[src/rtl/fifo_burst_reader_if.sv]
// Control, FIFO read-port and output-stream signals of fifo_burst_reader.
// master: the reader itself; slave: the surrounding logic (FIFO, controller, sink).
interface fifo_burst_reader_if #(
   parameter int WIDTH     = 8,
   parameter int LEN_WIDTH = 8
);
   logic                 start;
   logic [LEN_WIDTH-1:0] burst_len;
   logic                 busy;
   logic                 done;
   logic                 timeout;
   logic [LEN_WIDTH-1:0] xfer_cnt;
   logic                 fifo_empty;
   logic                 fifo_rd_en;
   logic [WIDTH-1:0]     fifo_r_data;
   logic [WIDTH-1:0]     m_data;
   logic                 m_valid;
   logic                 m_ready;

   modport master (
      input  start, burst_len, fifo_empty, fifo_r_data, m_ready,
      output busy, done, timeout, xfer_cnt, fifo_rd_en, m_data, m_valid
   );

   modport slave (
      output start, burst_len, fifo_empty, fifo_r_data, m_ready,
      input  busy, done, timeout, xfer_cnt, fifo_rd_en, m_data, m_valid
   );
endinterface

[src/rtl/fifo_burst_reader.sv]
// Drains a programmed burst from a FIFO read port onto a valid/ready stream through a
// 2-entry skid buffer. Define READER_TIMEOUT_EN to abort bursts that stall on an empty FIFO.
module fifo_burst_reader #(
   parameter int WIDTH          = 8,
   parameter int LEN_WIDTH      = 8,
   parameter int TIMEOUT_CYCLES = 64
) (
   input logic                 clk,
   input logic                 rst,
   fifo_burst_reader_if.master bus
);

   typedef enum logic [1:0] {IDLE, READ, DRAIN, FINISH} state_t;

   state_t               state_q, state_d;
   logic [LEN_WIDTH-1:0] len_q, len_d;
   logic [LEN_WIDTH-1:0] issued_q, issued_d;
   logic [LEN_WIDTH-1:0] xfer_q, xfer_d;
   logic [1:0]           occ_q, occ_d;
   logic                 inflight_q, inflight_d;
   logic [WIDTH-1:0]     head_q, head_d;
   logic [WIDTH-1:0]     tail_q, tail_d;
   logic                 pop;
   logic                 rd_en;
   logic                 stall_hit;
   logic [2:0]           pending;

   if (TIMEOUT_CYCLES < 1) begin : g_bad_timeout
      $error("fifo_burst_reader: TIMEOUT_CYCLES must be at least 1");
   end

   // Slots committed after this edge: held words plus the one in flight, minus a word
   // leaving this cycle; using m_ready combinationally sustains one word per cycle.
   assign pop     = (occ_q != 2'd0) && bus.m_ready;
   assign pending = {1'b0, occ_q} + {2'b00, inflight_q} - {2'b00, pop};
   assign rd_en   = (state_q == READ) && !stall_hit && !bus.fifo_empty &&
                    (issued_q < len_q) && (pending < 3'd2);

`ifdef READER_TIMEOUT_EN
   localparam int unsigned STALL_W = $clog2(TIMEOUT_CYCLES + 1);

   logic [STALL_W-1:0] stall_q, stall_d;
   logic               tmo_q, tmo_d;

   assign stall_hit = (stall_q == STALL_W'(TIMEOUT_CYCLES));

   always_comb begin
      stall_d = stall_q;
      tmo_d   = tmo_q;
      if (state_q == IDLE && bus.start) begin
         stall_d = '0;
         tmo_d   = 1'b0;
      end else if (state_q == READ) begin
         if (rd_en) stall_d = '0;
         else if (stall_hit) tmo_d = 1'b1;
         else if (issued_q < len_q && bus.fifo_empty) stall_d = stall_q + 1'b1;
      end
   end

   always_ff @(posedge clk or posedge rst) begin
      if (rst) begin
         stall_q <= '0;
         tmo_q   <= 1'b0;
      end else begin
         stall_q <= stall_d;
         tmo_q   <= tmo_d;
      end
   end

   assign bus.timeout = (state_q == FINISH) && tmo_q;
`else
   assign stall_hit   = 1'b0;
   assign bus.timeout = 1'b0;
`endif

   always_comb begin
      state_d    = state_q;
      len_d      = len_q;
      issued_d   = issued_q + LEN_WIDTH'(rd_en);
      xfer_d     = xfer_q + LEN_WIDTH'(pop);
      occ_d      = occ_q;
      inflight_d = rd_en;
      head_d     = head_q;
      tail_d     = tail_q;

      case ({inflight_q, pop})
         2'b10: begin
            if (occ_q == 2'd0) head_d = bus.fifo_r_data;
            else               tail_d = bus.fifo_r_data;
            occ_d = occ_q + 2'd1;
         end
         2'b01: begin
            head_d = tail_q;
            occ_d  = occ_q - 2'd1;
         end
         2'b11: begin
            if (occ_q == 2'd1) begin
               head_d = bus.fifo_r_data;
            end else begin
               head_d = tail_q;
               tail_d = bus.fifo_r_data;
            end
         end
         default: ;
      endcase

      case (state_q)
         IDLE: if (bus.start) begin
            len_d    = bus.burst_len;
            issued_d = '0;
            xfer_d   = '0;
            state_d  = (bus.burst_len == '0) ? FINISH : READ;
         end
         READ:    if (issued_q == len_q || stall_hit) state_d = DRAIN;
         DRAIN:   if (!inflight_q && occ_q == 2'd0) state_d = FINISH;
         FINISH:  state_d = IDLE;
         default: state_d = IDLE;
      endcase
   end

   always_ff @(posedge clk or posedge rst) begin
      if (rst) begin
         state_q    <= IDLE;
         len_q      <= '0;
         issued_q   <= '0;
         xfer_q     <= '0;
         occ_q      <= '0;
         inflight_q <= 1'b0;
         head_q     <= '0;
         tail_q     <= '0;
      end else begin
         state_q    <= state_d;
         len_q      <= len_d;
         issued_q   <= issued_d;
         xfer_q     <= xfer_d;
         occ_q      <= occ_d;
         inflight_q <= inflight_d;
         head_q     <= head_d;
         tail_q     <= tail_d;
      end
   end

   assign bus.fifo_rd_en = rd_en;
   assign bus.m_valid    = (occ_q != 2'd0);
   assign bus.m_data     = head_q;
   assign bus.busy       = (state_q == READ) || (state_q == DRAIN);
   assign bus.done       = (state_q == FINISH);
   assign bus.xfer_cnt   = xfer_q;

endmodule

[src/flat_wrapper.sv]
// flat-port wrapper written by rule: the top's interface ports become plain ports
module fifo_burst_reader_flat 
#(
   parameter int WIDTH          = 8,
   parameter int LEN_WIDTH      = 8,
   parameter int TIMEOUT_CYCLES = 64
)
  (clk, rst, bus_start, bus_burst_len, bus_fifo_empty, bus_fifo_r_data, bus_m_ready, bus_busy, bus_done, bus_timeout, bus_xfer_cnt, bus_fifo_rd_en, bus_m_data, bus_m_valid);
  fifo_burst_reader_if #(.WIDTH(WIDTH), .LEN_WIDTH(LEN_WIDTH)) bus_i ();
  input logic clk;
  input logic rst;
  input wire logic [$bits(bus_i.start)-1:0] bus_start;
  input wire logic [$bits(bus_i.burst_len)-1:0] bus_burst_len;
  input wire logic [$bits(bus_i.fifo_empty)-1:0] bus_fifo_empty;
  input wire logic [$bits(bus_i.fifo_r_data)-1:0] bus_fifo_r_data;
  input wire logic [$bits(bus_i.m_ready)-1:0] bus_m_ready;
  output wire logic [$bits(bus_i.busy)-1:0] bus_busy;
  output wire logic [$bits(bus_i.done)-1:0] bus_done;
  output wire logic [$bits(bus_i.timeout)-1:0] bus_timeout;
  output wire logic [$bits(bus_i.xfer_cnt)-1:0] bus_xfer_cnt;
  output wire logic [$bits(bus_i.fifo_rd_en)-1:0] bus_fifo_rd_en;
  output wire logic [$bits(bus_i.m_data)-1:0] bus_m_data;
  output wire logic [$bits(bus_i.m_valid)-1:0] bus_m_valid;
  assign bus_i.start = bus_start;
  assign bus_i.burst_len = bus_burst_len;
  assign bus_i.fifo_empty = bus_fifo_empty;
  assign bus_i.fifo_r_data = bus_fifo_r_data;
  assign bus_i.m_ready = bus_m_ready;
  assign bus_busy = bus_i.busy;
  assign bus_done = bus_i.done;
  assign bus_timeout = bus_i.timeout;
  assign bus_xfer_cnt = bus_i.xfer_cnt;
  assign bus_fifo_rd_en = bus_i.fifo_rd_en;
  assign bus_m_data = bus_i.m_data;
  assign bus_m_valid = bus_i.m_valid;
  fifo_burst_reader #(.WIDTH(WIDTH), .LEN_WIDTH(LEN_WIDTH), .TIMEOUT_CYCLES(TIMEOUT_CYCLES)) u_core (.clk(clk), .rst(rst), .bus(bus_i));
endmodule
[config.mk]
export PLATFORM = ihp-sg13g2
export DESIGN_NAME = fifo_burst_reader_flat
export DESIGN_NICKNAME = d
export VERILOG_FILES = /design/src/rtl/fifo_burst_reader_if.sv /design/src/rtl/fifo_burst_reader.sv /design/src/flat_wrapper.sv
export SDC_FILE = /design/constraint.sdc
export NUM_CORES = 1
export LEC_CHECK = 0
export BUFFER_PORTS_ARGS = -buffer_cell sg13g2_buf_4
export CORE_AREA = 18 18 138 141
export CTS_CLUSTER_SIZE = 6
export DETAILED_ROUTE_END_ITERATION = 8
export DIE_AREA = 0 0 156 159
export PLACE_DENSITY_LB_ADDON = 0.08
export SYNTH_ARGS = -nofsm -noshare
export SYNTH_HDL_FRONTEND = slang
export SYNTH_SLANG_ARGS = --single-unit
[constraint.sdc]
create_clock -name clk -period 2.1 [get_ports clk]
set_input_delay 0 -clock clk [delete_from_list [all_inputs] [get_ports clk]]
set_output_delay 0 -clock clk [all_outputs]
set_load 0.1 [all_outputs]
[ihp-sg13g2_excerpts/config.mk]
# From ihp-sg13g2/config.mk (excerpt)
# A value set with ?= is a default, which the design's own settings replace.
export DONT_USE_CELLS += \
sg13g2_lgcp_1 \
sg13g2_sighold \
sg13g2_slgcp_1 \
sg13g2_dfrbp_2
export IO_PLACER_V ?= Metal2
export IO_PLACER_H ?= Metal3
export MIN_ROUTING_LAYER    ?= Metal2
export MAX_ROUTING_LAYER    ?= Metal5
[ihp-sg13g2_excerpts/tech.lef]
# From ihp-sg13g2/lef/sg13g2_tech.lef (excerpt)
LAYER Metal2
  TYPE ROUTING ;
  DIRECTION VERTICAL ;
  PITCH 0.48 ;
  WIDTH 0.20 ;
END Metal2
LAYER Metal3
  TYPE ROUTING ;
  DIRECTION HORIZONTAL ;
  PITCH 0.42 ;
  WIDTH 0.20 ;
END Metal3
LAYER Metal4
  TYPE ROUTING ;
  DIRECTION VERTICAL ;
  PITCH 0.48 ;
  WIDTH 0.20 ;
END Metal4
LAYER Metal5
  TYPE ROUTING ;
  DIRECTION HORIZONTAL ;
  PITCH 0.42 ;
  WIDTH 0.20 ;
END Metal5
# From ihp-sg13g2/lef/sg13g2_stdcell.lef (excerpt)
SITE CoreSite
  CLASS CORE ;
  SIZE 0.48 BY 3.78 ;
END CoreSite
[ihp-sg13g2_excerpts/setRC.tcl]
# From ihp-sg13g2/setRC.tcl (excerpt)
# kohm/um and pF/um, for estimates until the routed wires are extracted.
set_layer_rc -layer Metal2 -resistance 2.53519E-03 -capacitance 1.69121E-04
set_layer_rc -layer Metal3 -resistance 1.54329E-03 -capacitance 1.82832E-04
set_layer_rc -layer Metal4 -resistance 6.31424E-04 -capacitance 1.66454E-04
set_layer_rc -layer Metal5 -resistance 6.84051E-04 -capacitance 8.57431E-05
set_wire_rc -signal -resistance 2.07259E-03 -capacitance 1.73072E-04
set_wire_rc -clock -resistance 2.48603E-03 -capacitance 1.44812E-04
[ihp-sg13g2_excerpts/cells.lib]
/* Parts of the Liberty data used for synthesis and timing (excerpt, values as in the source).
   Cells: for some kinds of gate, the type with the most total area after synthesis of run 1. Some
   cells of the worst setup path after layout of run 1 are included. Delay tables are given for some
   arcs of that path, cut to the rows and columns near its slews and loads. Of an arc's conditions,
   only those that set its delay on the path are kept. Further tables are examples, with their first
   few index points only. Other cells, attributes and tables are omitted. */
/* ihp-sg13g2/lib/sg13g2_stdcell_typ_1p20V_25C.lib */
library (sg13g2_stdcell_typ_1p20V_25C) {
  delay_model : table_lookup;
  capacitive_load_unit (1,pf);
  leakage_power_unit : "1pW";
  time_unit : "1ns";
  voltage_unit : "1V";
  input_threshold_pct_fall : 50;
  input_threshold_pct_rise : 50;
  nom_temperature : 25;
  nom_voltage : 1.2;
  output_threshold_pct_fall : 50;
  output_threshold_pct_rise : 50;
  slew_lower_threshold_pct_fall : 20;
  slew_lower_threshold_pct_rise : 20;
  slew_upper_threshold_pct_fall : 80;
  slew_upper_threshold_pct_rise : 80;
  operating_conditions (sg13g2_stdcell_typ_1p20V_25C) {
    process : 1;
    temperature : 25;
    voltage : 1.2;
  }
  power_lut_template (POWER_7x7ds1) {
    variable_1 : input_transition_time;
    variable_2 : total_output_net_capacitance;
  }
  lu_table_template (TIMING_DELAY_7x7ds1) {
    variable_1 : input_net_transition;
    variable_2 : total_output_net_capacitance;
  }
  power_lut_template (passive_POWER_7x1ds1) {
    variable_1 : input_transition_time;
  }
  cell (sg13g2_a22oi_1) {
    area : 10.8486;
    pin (Y) {
      direction : "output";
      function : "!((A1*A2)+(B1*B2))";
      timing () {
        related_pin : "B2";
        timing_sense : negative_unate;
        timing_type : combinational;
        when : "(A1 * !A2)";
        cell_fall (TIMING_DELAY_7x7ds1) {
          index_1 ("0.0186, 0.0966, 0.174");
          index_2 ("0.001, 0.0234");
          values ( \
            "0.0346027, 0.128508", \
            "0.0598503, 0.170419", \
            "0.0741788, 0.206527" \
          );
        }
      }
    }
    pin (A1) {
      direction : "input";
      capacitance : 0.00310361;
    }
    pin (A2) {
      direction : "input";
      capacitance : 0.00309569;
    }
    pin (B1) {
      direction : "input";
      capacitance : 0.00303787;
    }
    pin (B2) {
      direction : "input";
      capacitance : 0.00301539;
    }
  }
  cell (sg13g2_and2_1) {
    area : 9.072;
    cell_leakage_power : 137.61;
    pin (X) {
      direction : "output";
      function : "(A*B)";
    }
    pin (A) {
      direction : "input";
      capacitance : 0.00254256;
    }
    pin (B) {
      direction : "input";
      capacitance : 0.00253612;
    }
  }
  cell (sg13g2_buf_4) {
    area : 14.5152;
    pin (X) {
      direction : "output";
      function : "A";
      timing () {
        related_pin : "A";
        timing_sense : positive_unate;
        timing_type : combinational;
        cell_rise (TIMING_DELAY_7x7ds1) {
          index_1 ("0.0186, 0.0966");
          index_2 ("0.001, 0.0936, 0.156, 0.2592");
          values ( \
            "0.0708627, 0.146472, 0.190494, 0.262318", \
            "0.112562, 0.189354, 0.233147, 0.305124" \
          );
        }
      }
    }
    pin (A) {
      direction : "input";
      capacitance : 0.00370215;
    }
  }
  cell (sg13g2_dfrbpq_1) {
    area : 48.9888;
    cell_leakage_power : 510.516;
    pin (Q) {
      direction : "output";
      function : "IQ";
    }
    pin (CLK) {
      direction : "input";
      capacitance : 0.00276968;
      internal_power () {
        rise_power (passive_POWER_7x1ds1) {
          index_1 ("0.0186, 0.0966, 0.174");
          values ( \
            "0.0110468, 0.0106605, 0.0106869" \
          );
        }
      }
    }
    pin (D) {
      direction : "input";
      capacitance : 0.00141962;
    }
    pin (RESET_B) {
      direction : "input";
      capacitance : 0.00508666;
    }
    ff (IQ,IQN) {
      clear : "RESET_B'";
      clocked_on : "CLK";
      next_state : "D";
    }
  }
  cell (sg13g2_inv_1) {
    area : 5.4432;
    pin (Y) {
      direction : "output";
      function : "!(A)";
      timing () {
        related_pin : "A";
        timing_sense : negative_unate;
        timing_type : combinational;
        cell_rise (TIMING_DELAY_7x7ds1) {
          index_1 ("0.0186, 0.0966, 0.174");
          index_2 ("0.001, 0.0234");
          values ( \
            "0.0205647, 0.0848969", \
            "0.0398334, 0.127379", \
            "0.0494593, 0.16103" \
          );
        }
      }
    }
    pin (A) {
      direction : "input";
      capacitance : 0.00286745;
    }
  }
  cell (sg13g2_mux2_1) {
    area : 18.144;
    cell_leakage_power : 246.339;
    pin (X) {
      direction : "output";
      function : "(!S*A0)+(S*A1)";
      internal_power () {
        related_pin : "S";
        rise_power (POWER_7x7ds1) {
          index_1 ("0.0186, 0.0966");
          index_2 ("0.001, 0.0234");
          values ( \
            "0.00907677, 0.00945737", \
            "0.00898543, 0.00934673" \
          );
        }
      }
    }
    pin (A0) {
      direction : "input";
      capacitance : 0.00278055;
    }
    pin (A1) {
      direction : "input";
      capacitance : 0.00288461;
    }
    pin (S) {
      direction : "input";
      capacitance : 0.00505031;
    }
  }
  cell (sg13g2_nand3_1) {
    area : 9.072;
    pin (Y) {
      direction : "output";
      function : "!(A*B*C)";
      timing () {
        related_pin : "A";
        timing_sense : negative_unate;
        timing_type : combinational;
        cell_fall (TIMING_DELAY_7x7ds1) {
          index_1 ("0.0186, 0.0966, 0.174");
          index_2 ("0.001, 0.0234, 0.039");
          values ( \
            "0.0439296, 0.180243, 0.273306", \
            "0.0694206, 0.217081, 0.310674", \
            "0.0856332, 0.252329, 0.347774" \
          );
        }
      }
    }
    pin (A) {
      direction : "input";
      capacitance : 0.00287977;
    }
    pin (B) {
      direction : "input";
      capacitance : 0.00300949;
    }
    pin (C) {
      direction : "input";
      capacitance : 0.00297917;
    }
  }
  cell (sg13g2_nor2_1) {
    area : 7.2576;
    cell_leakage_power : 82.9235;
    pin (Y) {
      direction : "output";
      function : "!(A+B)";
    }
    pin (A) {
      direction : "input";
      capacitance : 0.00304068;
    }
    pin (B) {
      direction : "input";
      capacitance : 0.00291906;
    }
  }
  cell (sg13g2_nor2b_2) {
    area : 12.7008;
    pin (Y) {
      direction : "output";
      function : "!(A+!B_N)";
      timing () {
        related_pin : "B_N";
        timing_sense : positive_unate;
        timing_type : combinational;
        cell_rise (TIMING_DELAY_7x7ds1) {
          index_1 ("0.0186, 0.0966");
          index_2 ("0.001, 0.0468");
          values ( \
            "0.0785573, 0.213982", \
            "0.116584, 0.252127" \
          );
        }
      }
    }
    pin (A) {
      direction : "input";
      capacitance : 0.00567165;
    }
    pin (B_N) {
      direction : "input";
      capacitance : 0.00268047;
    }
  }
  cell (sg13g2_or3_1) {
    area : 12.7008;
    pin (X) {
      direction : "output";
      function : "(A+B+C)";
      timing () {
        related_pin : "C";
        timing_sense : positive_unate;
        timing_type : combinational;
        cell_rise (TIMING_DELAY_7x7ds1) {
          index_1 ("0.0186, 0.0966, 0.174");
          index_2 ("0.001, 0.0234, 0.039");
          values ( \
            "0.0563994, 0.122522, 0.165827", \
            "0.0926472, 0.159668, 0.203109", \
            "0.11542, 0.183625, 0.2273" \
          );
        }
      }
    }
    pin (A) {
      direction : "input";
      capacitance : 0.00259423;
    }
    pin (B) {
      direction : "input";
      capacitance : 0.00252763;
    }
    pin (C) {
      direction : "input";
      capacitance : 0.00240308;
    }
  }
  cell (sg13g2_xnor2_1) {
    area : 14.5152;
    cell_leakage_power : 194.767;
    pin (Y) {
      direction : "output";
      function : "!(A^B)";
    }
    pin (A) {
      direction : "input";
      capacitance : 0.00562179;
    }
    pin (B) {
      direction : "input";
      capacitance : 0.00508831;
    }
  }
}
### After elaboration in Yosys (flattened, before gate mapping)

Cells that the tools add are included.

* register bits after elaboration: 45
* bits of input ports: 21

* add/subtract/negate cells: 6
* order comparisons: 2
* equality and inequality tests: 14
* muxes and demuxes: 16
* reductions and logical operators: 19

Operators by type and width (number)
* 8-bit two-way mux: 8
* 8-bit case mux with 3 select lines: 1
* 8-bit by 1-bit adder with 8-bit output: 2
* 8-bit case mux with 2 select lines: 1
* 2-bit == test, second input constant: 4
* 8-bit == test: 1
* 8-bit logical NOT: 1
* 8-bit < comparator: 1
* 2-bit two-way mux: 4
* 2-bit case mux with 4 select lines: 1
* 2-bit by 1-bit == test with 1-bit output, second input constant: 3
* 2-bit by 1-bit inequality test with 1-bit output, second input constant: 3
* 2-bit inequality test, second input constant: 3
* 3-bit AND reduction: 2
* 2-bit nonzero test: 3
* 1-bit logical AND: 5
* 2-bit logical NOT: 2
* 2-bit case mux with 2 select lines: 1
* 2-bit AND reduction: 2
* 2-bit by 1-bit adder with 3-bit output: 1
* 3-bit by 2-bit < comparator with 1-bit output, second input constant: 1
* 3-bit nonzero test: 1
* 3-bit by 1-bit subtractor with 3-bit output: 1
* 2-bit by 1-bit adder with 2-bit output, second input constant: 1
* other kinds (3): 4

### Longest topological paths before layout

Gate-level depths: netlist of run 1.

* depth after elaboration: 8
* gate-level depth with buffers: 7
* mapped depth without buffers: 6

### Worst setup path after synthesis of run 1

OpenSTA, ideal clock, no wires.

* path type: register to register
* start: reg u_core.state_q[0]
* end: reg u_core.inflight_q
* library setup time: 245 ps
* data arrival time: 1201 ps
* required time: 1855 ps
* setup slack: 655 ps
* stages on the path, launching flop included: 8
* buffers on the path: 1
* clock period less this slack: 1445 ps
* path through: dfrbpq_1 > nor2b_2 > nand2b_2 > nor4_2 > and2_1 > buf_8 > nand3_1 > inv_1

* longest elaborated chain between the ends: 4

Ends and longest elaborated chain
* from (decl): RTL line fifo_burst_reader.sv:15 `state_t state_q, state_d;`
* from (signal assigned): RTL line fifo_burst_reader.sv:132 `state_q <= state_d;`
* 2-bit by 1-bit == test with 1-bit output: RTL line fifo_burst_reader.sv:36 `assign rd_en = (state_q == READ) && !stall_hit && !bus.fifo_empty &&`
* 1-bit logical AND (2 in a row): RTL line fifo_burst_reader.sv:36
* 1-bit logical AND: RTL line fifo_burst_reader.sv:37 `(issued_q < len_q) && (pending < 3'd2);`
* net bus_fifo_rd_en: RTL line flat_wrapper.sv:21 `output wire logic [$bits(bus_i.fifo_rd_en)-1:0] bus_fifo_rd_en;`
* to (signal assigned): RTL line fifo_burst_reader.sv:137 `inflight_q <= inflight_d;`
* to (decl): RTL line fifo_burst_reader.sv:20 `logic inflight_q, inflight_d;`

The timed path passes the listed nets, and every way through them passes these cells.
A chain may end at the register's enable or synchronous reset.

### Worst setup path in the final report of run 1

* start: reg u_core.len_q[0]
* end: out bus_fifo_rd_en

* longest elaborated chain between the ends: 3

Ends and longest elaborated chain
* from (decl): RTL line fifo_burst_reader.sv:16 `logic [LEN_WIDTH-1:0] len_q, len_d;`
* from (signal assigned): RTL line fifo_burst_reader.sv:133 `len_q <= len_d;`
* 8-bit < comparator: RTL line fifo_burst_reader.sv:37
* 1-bit logical AND: RTL line fifo_burst_reader.sv:36
* 1-bit logical AND: RTL line fifo_burst_reader.sv:37
* to (decl): RTL line flat_wrapper.sv:21

Every way passes these cells.

### Cells and area after synthesis of run 1, for the excerpt's cell types

Cells by type
* dfrbpq_1: number 45, total area 2204.5 µm²
* mux2_1: number 36, total area 653.2 µm²
* nor2_1: number 23, total area 166.9 µm²
* xnor2_1: number 11, total area 159.7 µm²
* and2_1: number 11, total area 99.8 µm²
* inv_1: number 15, total area 81.6 µm²
* nand3_1: number 4, total area 36.3 µm²
* a22oi_1: number 3, total area 32.5 µm²
* buf_4: number 2, total area 29.0 µm²
* nor2b_2: number 2, total area 25.4 µm²
* or3_1: number 2, total area 25.4 µm²
* other types (20): number 70, total area 713.1 µm²
* total: number 224, total area 4227.4 µm²

### Worst setup path after layout of run 1, arc by arc

Extracted parasitics: loads include the wires, and delays are computed at the effective capacitance, not at the whole load.

* path type: register to output
* launch clock arrival: 0.2261 ns

Arcs
* dfrbpq_1: timing arc CLK -> Q, edges rise -> rise, input wire delay 0.0000 ns, slew at the input 0.0449 ns, fanout 3, load capacitance 0.0168 pF, cell delay 0.2150 ns
* nor2b_2: timing arc B_N -> Y, edges rise -> rise, input wire delay 0.0003 ns, slew at the input 0.0762 ns, fanout 2, load capacitance 0.0089 pF, cell delay 0.1301 ns
* a22oi_1: timing arc B2 -> Y, edges rise -> fall, input wire delay 0.0001 ns, slew at the input 0.0631 ns, fanout 2, load capacitance 0.0078 pF, cell delay 0.0806 ns
* a221oi_1: timing arc B2 -> Y, edges fall -> rise, input wire delay 0.0001 ns, slew at the input 0.0743 ns, fanout 1, load capacitance 0.0071 pF, cell delay 0.1825 ns
* or3_1: timing arc C -> X, edges rise -> rise, input wire delay 0.0001 ns, slew at the input 0.1547 ns, fanout 6, load capacitance 0.0274 pF, cell delay 0.1885 ns
* nand3_1: timing arc A -> Y, edges rise -> fall, input wire delay 0.0002 ns, slew at the input 0.1176 ns, fanout 3, load capacitance 0.0163 pF, cell delay 0.1781 ns
* inv_1: timing arc A -> Y, edges fall -> rise, input wire delay 0.0003 ns, slew at the input 0.1632 ns, fanout 2, load capacitance 0.0105 pF, cell delay 0.0940 ns
* buf_4: timing arc A -> X, edges rise -> rise, input wire delay 0.0002 ns, slew at the input 0.0751 ns, fanout 1, load capacitance 0.1033 pF, cell delay 0.1832 ns

* data arrival time: 1.4813 ns
* required time: 2.1000 ns
* setup slack: 0.6187 ns

==> flow_summary.json, run 1 <==
{
  "status": "finished, final reports clean",
  "ys_ff_latch": 45,
  "critPathLaunchType": "flip-flop",
  "nNetsFinal": 313,
  "design_area_sq_um": 5202,
  "first_global_vias": 1853,
  "start_util": 0.2924,
  "cts_tree": "done",
  "hold_class": "input port to flip-flop",
  "max-clock-path-buffers": 2,
  "worstPathArrival_ns": 1.48,
  "yosysSeqAreaShare": 0.5215,
  "grt_max_degree": 9,
  "fin_crit_ns": 1.481,
  "ant_nets": 0,
  "postCtsResizedCells": 0,
  "cp_max_fo": 6,
  "required_ns": 2.10,
  "clock-sinks": 45,
  "die_w_microns": 156,
  "tightest_slew_ns": 0.6304,
  "io_pins": 42,
  "drc_errors": 0,
  "syn_area_per_cell_sq_um": 18.87,
  "dpl-instance-area_sq_um": 4777,
  "avgViaCountPerCell": 5.816,
  "place_inst": 264,
  "timing_worst_setup_path_type": "flip-flop to output pin",
  "first_pass_iters": 4,
  "synth-main-ff-cell": "dfrbpq_1",
  "seqCellArea_sq_um": 2205,
  "clock.fmax_mhz": 675.1,
  "ir_drop_v": 0.004669,
  "syn_area_sq_um": 4228,
  "grt_busiest_layer": "Metal2",
  "die_area_sq_um": 24800,
  "p_leak_nw": 606.0,
  "post_drt_wl_per_cell_microns": 26.05,
  "maxSlewViolCount": 0,
  "io_buffers": 40,
  "cts_inserted_buffers": 9,
  "grtUsagemetal4": 0,
  "synth.top_cell.area_share": 0.5215,
  "dp_hpwl_mm": 5.804,
  "drv_fanout": 0,
  "synthTopCellsByCount": "45 x dfrbpq_1, 36 x mux2_1, 23 x nor2_1, 15 x inv_1",
  "htree_levels": 3,
  "grt_usage": 0.04318,
  "die_h_microns": 159,
  "drt-initial-drc-count": 69,
  "startpoint": "u_core.len_q[0]",
  "root_buffer": "buf_4",
  "cts_setup_buffers": 0,
  "clk_latency_ns": 0.23,
  "grt_overflow_total": 0,
  "p_per_area_nw_per_um2": 337.3,
  "min_from": "bus_m_ready",
  "ys_top_cells_by_area": "dfrbpq_1 52%, mux2_1 15%, nor2_1 3.9%",
  "multi_input_area_sq_um": 1831,
  "syn_to_final_growth_pct": 23.05,
  "grt_util_metal2": 0.09728,
  "rsz0062_at_grt": "false",
  "core-area_sq_um": 14460,
  "antenna_cells": 0,
  "drive_above_1_share": 0.1843,
  "cap_viol_max_count": 0,
  "yosysMostFrequentCell": "dfrbpq_1",
  "postRouteWirelength_mm": 7.634,
  "yosys.area.top_type": "dfrbpq_1",
  "clk_pin_slew_ns": 0.04,
  "power_mw": 1.754,
  "synth.net_count": 245,
  "fin_cells": 293,
  "finalHoldViolCount": 0,
  "yosysWarnings": 1,
  "vias": 1704,
  "fin_setup_tns_ns": 0,
  "rows": 32,
  "antenna_found_initial": 0,
  "fin_skew_ns": 0.006498,
  "critPathCaptureType": "output pin",
  "finalCritPeriodShare": 0.7054,
  "finalSetupViolCount": 0,
  "rrSetupSlack_ns": 0.81,
  "r2r-start": "u_core.occ_q[0]",
  "grt_pass1_wl_mm": 11.88,
  "relSlewSlack": 0.7486,
  "cts_hold_buf": 17,
  "yosysUniqueCellTypes": 31,
  "gp_congestion": 0.4719,
  "n_tap_cell": 0,
  "grtUsagemetal3": 0.07707,
  "syn_inst": 224,
  "fillCellCount": 939
}
[where the power goes]
group | switching (mW) | internal (mW)
logic | 0.138 | 0.0814
clock network | 0.195 | 0.162
registers | 0.0121 | 1.16
total | 0.346 | 1.41
[through the flow]
step	setup WS (ns)	hold WS, ns	utilization
after detailed placement	0.7929	0.1696	0.3304
after CTS	0.5830	0.01180	0.3598
after global placement	0.7850	0.1684	0.3304
final	0.6187	0.02661	0.3598
after global routing	0.4496	0.01299	0.3598
after floorplan	0.6546	0.09557	-
[registers in the layout (all words and copies together) (netlist names)]
name,count
u_core.inflight_q,1
u_core.bus.xfer_cnt,8
u_core.tail_q,8
u_core.bus.m_data,8
u_core.occ_q,2
u_core.state_q,2
u_core.len_q,8
u_core.issued_q,8
[critical path, cell delays in order (launching register included)]
cell,delay [ns]
dfrbpq_1,0.21
nor2b_2,0.13
a22oi_1,0.08
a221oi_1,0.18
or3_1,0.19
nand3_1,0.18
inv_1,0.09
buf_4,0.18
[area by class of cell]
type                            count  area share
Clock buffer                        9     0.02511
Tie cell                            1    0.001395
Sequential cell                    45      0.4238
Clock inverter                      3    0.003139
Timing Repair Buffer               67      0.1789
Inverter                           15     0.01570
Multi-Input combinational cell    153      0.3519
[logic make-up (layout without fill, tap and decap cells)]
group | after synthesis | count (layout) | synth area share
and+or+nand+nor | 77 | 77 | 0.1661
DFF | 45 | 45 | 0.5215
muxes | 36 | 36 | 0.1545
buffers and inverters | 25 | 94 | 0.04378
AOI/OAI and AO/OA | 24 | 24 | 0.05749
xor gates and xnor gates | 16 | 16 | 0.05494
other | 1 | 1 | 0.001717
[placed cells by master, fill, tap and decap left out, types with 4 or more instances in the layout]
cell type      instances
dfrbpq_1              45
nand4_1                9
buf_1                 10
dlygate4sd3_1         17
o21ai_1               11
nand2b_1               5
nand3_1                4
nand2_1                8
inv_1                 18
mux2_1                36
and2_1                11
a21oi_1                6
xnor2_1               11
nor2_1                23
xor2_1                 5
buf_4                 49
[path summary, 6_finish.rpt]
path | end | depth (start not counted)
max in group asynchronous | u_core.issued_q[3] | 4
max reg2reg | u_core.bus.m_data[1] | 4
max | bus_fifo_rd_en | 7
min in group asynchronous | u_core.tail_q[2] | 2
min reg2reg | u_core.tail_q[5] | 1
min | u_core.occ_q[1] | 4
[routing by layer]
layer / vias to the layer above / wire [microns]
Metal1: 938 / -
Metal5: - / 0
Metal2: 759 / 3794
Metal4: 0 / 69
Metal3: 7 / 3770
Power figures use the tool's default switching activity.
==> run 2, diff against run 1 <==
clock period = 1.2 ns   (was 2.1 ns; I/O delays follow)
==> run 2 against run 1 <==
The flow now finishes with violations (setup timing). Critical path depth grew 4. Clock skew grew 0.0030 ns. Critical path type is now flip-flop to flip-flop. Final cell count grew 17%. Global-route usage grew 0.43 points.
==> flow_summary.json, run 2 (same netlist as run 1, synthesis figures left out) <==
{
  "timing_worst_setup_path_type": "flip-flop to flip-flop",
  "critPathLaunchType": "flip-flop",
  "worstPathArrival_ns": 1.46,
  "rows": 32,
  "avgViaCountPerCell": 5.442,
  "fin_ws_ns": -0.1231,
  "drc_errors": 0,
  "tightest_slew_ns": 0.2729,
  "clock-sinks": 45,
  "first_global_vias": 2007,
  "grt_pass1_wl_mm": 12.89,
  "fin_crit_ns": 1.323,
  "critPathCaptureType": "flip-flop",
  "worstRegToRegCells": 11,
  "crit_end": "u_core.issued_q[0]",
  "ir_drop_v": 0.01091,
  "finalSetupViolCount": 7,
  "die_area_sq_um": 24800,
  "p_per_area_nw_per_um2": 548.7,
  "max-clock-path-buffers": 2,
  "grt_usage": 0.04753,
  "required_ns": 1.33,
  "drv_fanout": 0,
  "die_h_microns": 159,
  "die_w_microns": 156,
  "grt_max_degree": 9,
  "drt-initial-drc-count": 120,
  "htree_levels": 3,
  "root_buffer": "buf_4",
  "start_util": 0.2924,
  "postRouteWirelength_mm": 8.198,
  "finalHoldViolCount": 0,
  "n_tap_cell": 0,
  "antenna_found_initial": 0,
  "syn_to_final_growth_pct": 35.45,
  "nNetsFinal": 360,
  "first_pass_iters": 4,
  "clk_latency_ns": 0.24,
  "cp_max_fo": 3,
  "rsz0062_at_grt": "true",
  "cts_tree": "done",
  "power_mw": 3.142,
  "fin_setup_tns_ns": -0.4573,
  "gp_congestion": 0.4609,
  "io_buffers": 40,
  "cts_inserted_buffers": 9,
  "drive_above_1_share": 0.2529,
  "p_leak_nw": 583.3,
  "layout_commonest_cell": "buf_4",
  "clock.fmax_mhz": 755.8,
  "vias": 1872,
  "ant_nets": 0,
  "most-common-layout-cells": "49 x buf_4, 41 x buf_1, 38 x dfrbpq_1",
  "startpoint": "u_core.len_q[6]",
  "holdPathStages": 4,
  "grt_overflow_total": 0,
  "core-area_sq_um": 14460,
  "violations": "setup timing",
  "finalCritPeriodShare": 1.103,
  "worstReg2RegEnd": "u_core.issued_q[0]",
  "fillCellCount": 898,
  "status": "complete, but fails checks",
  "io_pins": 42,
  "place_inst": 297,
  "dp_hpwl_mm": 6.069,
  "cap_viol_max_count": 0,
  "fin_cells": 344,
  "post_drt_wl_per_cell_microns": 23.83,
  "rrSetupSlack_ns": -0.12,
  "clk_pin_slew_ns": 0.05,
  "hold_class": "input port to flip-flop",
  "antenna_cells": 0,
  "relSlewSlack": 0.8912,
  "r2r-start": "u_core.len_q[6]",
  "maxSlewViolCount": 0,
  "fin_skew_ns": 0.009504
}
run 2: cell count changes in the layout (fill, tap and decap cells not counted), moves of 7 or more:
cell and delta:
dfrbpq_2 +7, buf_1 +31, dfrbpq_1 -7, buf_2 +16
run 2: layer usage:
metal,GRT usage,wire length [microns],vias up
Metal1,-,-,1040
Metal2,0.1120,4284,808
Metal3,0.08091,3858,24
Metal4,0,55,0
Metal5,0,0,-
run 2: worst min-delay path by stage:
stage / from / end / slack (ns)
global placement: bus_burst_len[2] / u_core.len_q[2] / 0.17
floorplan: bus_burst_len[2] / u_core.len_q[2] / 0.1
CTS: bus_m_ready / u_core.occ_q[1] / 0.005
finish: bus_m_ready / u_core.occ_q[1] / 0.02
detailed placement: bus_burst_len[2] / u_core.len_q[2] / 0.19
global route: bus_m_ready / u_core.occ_q[1] / 0.03
run 2: worst max-delay path, stage by stage, from the launching register on:
cell and delay (ns):
dfrbpq_2 0.20, or2_1 0.12, a21oi_2 0.07, nand4_1 0.09, buf_2 0.10, or3_1 0.16, nand3_1 0.07, buf_1 0.07
buf_1 0.06, buf_1 0.06, buf_1 0.07, mux2_1 0.15
run 2: final cells by class:
cell class                      count  area (sq um)  area share
Tie cell                            1         7.258    0.001267
Sequential cell                    45          2217      0.3872
Clock inverter                      3         16.33    0.002852
Inverter                           15         87.09     0.01521
Timing Repair Buffer              114          1381      0.2411
Multi-Input combinational cell    153          1858      0.3245
Clock buffer                       13         159.7     0.02788
run 2: through the flow:
stage,utilization,setup slack [ns],hold slack (ns),cell area (sq um)
4_1_cts,0.3917,-0.1120,0.004778,5663
3_5_place_dp,0.3505,-0.02068,0.1857,5068
3_3_place_gp,0.3505,-0.01580,0.1696,5068
6_report,0.3961,-0.1231,0.01790,5726
2_1_floorplan,-,-0.06780,0.09557,4237
5_1_grt,0.3961,-0.1851,0.02631,5726
run 2: what timing repair did:
item | 4_1_cts | 5_1_grt
setup buffers | 13 | 3
setup endpoints to repair | 8 | 13
endpoints found under the hold margin | 17 | 1
hold buffers | 17 | 1
pin swaps | 9 | 6
resized for setup | 7 | 12
run 2: power by group:
part	internal (mW)	switching (mW)
Combinational	0.149	0.243
Sequential	2.04	0.0208
Clock	0.321	0.366
==> run 3, diff against run 2 <==
REMOVE_ABC_BUFFERS = 1   (was default)
clock period = 1.4 ns   (was 1.2 ns; I/O delays follow)
==> run 3 against run 2 <==
The run now ends clean. First-iteration DRC count fell by 40%. Clock skew fell by 0.0059 ns. Combinational power shrank 15%. Critical path type unchanged.
==> flow_summary.json, run 3 (same netlist as run 1, synthesis figures left out) <==
{
  "seqCellArea_sq_um": 2210,
  "n_tap_cell": 0,
  "die_h_microns": 159,
  "intPower_mw": 2.116,
  "grt_busiest_layer": "Metal2",
  "antenna_cells": 0,
  "design_area_sq_um": 5351,
  "worstPathArrival_ns": 1.42,
  "worstPathCellList": "or2_1 -> a21oi_2 -> nand4_1 -> buf_2 -> buf_1 -> or3_1 -> buf_1 -> nand4_1 -> mux2_1",
  "drv_fanout": 0,
  "postRouteWirelength_mm": 7.789,
  "ant_nets": 0,
  "finalCritPeriodShare": 0.9336,
  "p_leak_nw": 601.7,
  "cts_inserted_buffers": 9,
  "cp_num_buf_inv": 3,
  "utilization": 0.3701,
  "cp_slowest_stage_delay_ns": 0.20,
  "clock.fmax_mhz": 765.1,
  "avgViaCountPerCell": 5.679,
  "gp_congestion": 0.4470,
  "timing_worst_setup_path_type": "flip-flop to flip-flop",
  "critPathCaptureType": "flip-flop",
  "htree_levels": 3,
  "drt-initial-drc-count": 72,
  "grt_max_degree": 9,
  "p_per_area_nw_per_um2": 492.8,
  "fin_crit_ns": 1.307,
  "netSwitchingFraction": 0.1972,
  "grt_usage": 0.04557,
  "maxSlewViolCount": 0,
  "finalHoldViolCount": 0,
  "cts_tree": "done",
  "antenna_found_initial": 0,
  "cp_slowest_cell": "dfrbpq_2",
  "cp_max_fo": 5,
  "io_buffers": 40,
  "fin_skew_ns": 0.003602,
  "switching_power_mw": 0.5200,
  "grtUsagemetal4": 0,
  "fillCellCount": 910,
  "ir_drop_v": 0.008082,
  "finalSetupViolCount": 0,
  "root_buffer": "buf_4",
  "clk_pin_slew_ns": 0.05,
  "drive_above_1_share": 0.2110,
  "rows": 32,
  "die_area_sq_um": 24800,
  "syn_to_final_growth_pct": 26.57,
  "multi_input_area_sq_um": 1833,
  "nNetsFinal": 328,
  "io_pins": 42,
  "drc_errors": 0,
  "layout_commonest_cell": "buf_4",
  "required_ns": 1.51,
  "rsz0062_at_grt": "true",
  "dp_hpwl_mm": 5.960,
  "clock-sinks": 45,
  "clk_latency_ns": 0.23,
  "grt_overflow_total": 0,
  "first_global_vias": 1887,
  "p_seq_frac": 0.670,
  "max-clock-path-buffers": 2,
  "p_comb_frac": 0.126,
  "grt_util_metal2": 0.1158,
  "grt_pass1_wl_mm": 12.43,
  "first_pass_iters": 4,
  "cap_viol_max_count": 0,
  "dpl-instance-area_sq_um": 4843,
  "start_util": 0.2924,
  "critPathLaunchType": "flip-flop",
  "pwr-share-clk": 0.204,
  "most-common-layout-cells": "49 x buf_4, 42 x dfrbpq_1, 36 x mux2_1",
  "grtUsagemetal3": 0.07094,
  "core-area_sq_um": 14460,
  "post_drt_wl_per_cell_microns": 25.29,
  "crit_family": "simple AND/OR/NAND/NOR gates",
  "tightest_slew_ns": 0.2583,
  "relSlewSlack": 0.8970,
  "vias": 1749,
  "status": "finished, final reports clean",
  "die_w_microns": 156,
  "hold_class": "input port to flip-flop"
}
-- run 3: final timing paths --
check	from	end	slack (ns)	cells after the start
worst min-delay path	bus_start	u_core.state_q[0]	0.02	3
worst max-delay path	u_core.issued_q[6]	u_core.issued_q[1]	0.09	9
worst min register to register	u_core.tail_q[2]	u_core.tail_q[2]	0.32	1
max in group asynchronous	rst	u_core.issued_q[3]	0.88	4
worst max register to register	u_core.issued_q[6]	u_core.issued_q[1]	0.09	9
min in group asynchronous	rst	u_core.bus.xfer_cnt[3]	0.14	2
-- run 3: what timing repair did --
action                                  CTS  global route
gates resized for setup                   2             4
setup buffers                             4             7
pin swaps                                 2             5
hold endpoints to repair                 16             0
endpoints found under the setup margin    1             8
hold buffers                             16             0
-- run 3: power by group through the flow --
stage	combinational (mW)	clock, mW	sequential [mW]
6_report	0.332	0.539	1.77
2_1_floorplan	0.0521	0	1.93
5_1_grt	0.349	0.625	1.77
3_5_place_dp	0.307	0	1.79
3_3_place_gp	0.309	0	1.79
4_1_cts	0.336	0.568	1.77
-- run 3: metal layers --
metal	wire length, microns	up-vias	part of all wire
Metal5	0	-	0
Metal4	58	0	0.0074
Metal3	3376	13	0.43
Metal2	4354	770	0.56
Metal1	-	966	-
-- run 3: cell type report --
type | count | share of cell area
repair buffers | 82 | 0.2001
multi-input cells | 153 | 0.3425
inverters | 15 | 0.01560
clock inverters | 3 | 0.003052
clock buffers | 9 | 0.02442
flip-flops and latches | 45 | 0.4130
tie cells | 1 | 0.001356
-- run 3: worst register-to-register path: cells and delay by family (launching register included) --
family	cells	stage delay [ns]
AND/OR/NAND/NOR	4	0.45
multiplexers	1	0.16
AO/OA/AOI/OAI	1	0.07
flip-flops	1	0.20
buffers and inverters	3	0.30
-- run 3: through the flow --
step	TNS (ns)	power [mW]	hold WS, ns	setup WS, ns	cells
CTS	0	2.670	0.004678	0.02775	301
detailed placement	0	2.097	0.1666	0.1394	269
floorplan	-0.08313	1.983	0.09557	-0.02556	214
finish	0	2.637	0.01860	0.09295	308
global route	-0.02546	2.742	0.006420	-0.01529	308
global placement	0	2.097	0.1651	0.1582	269
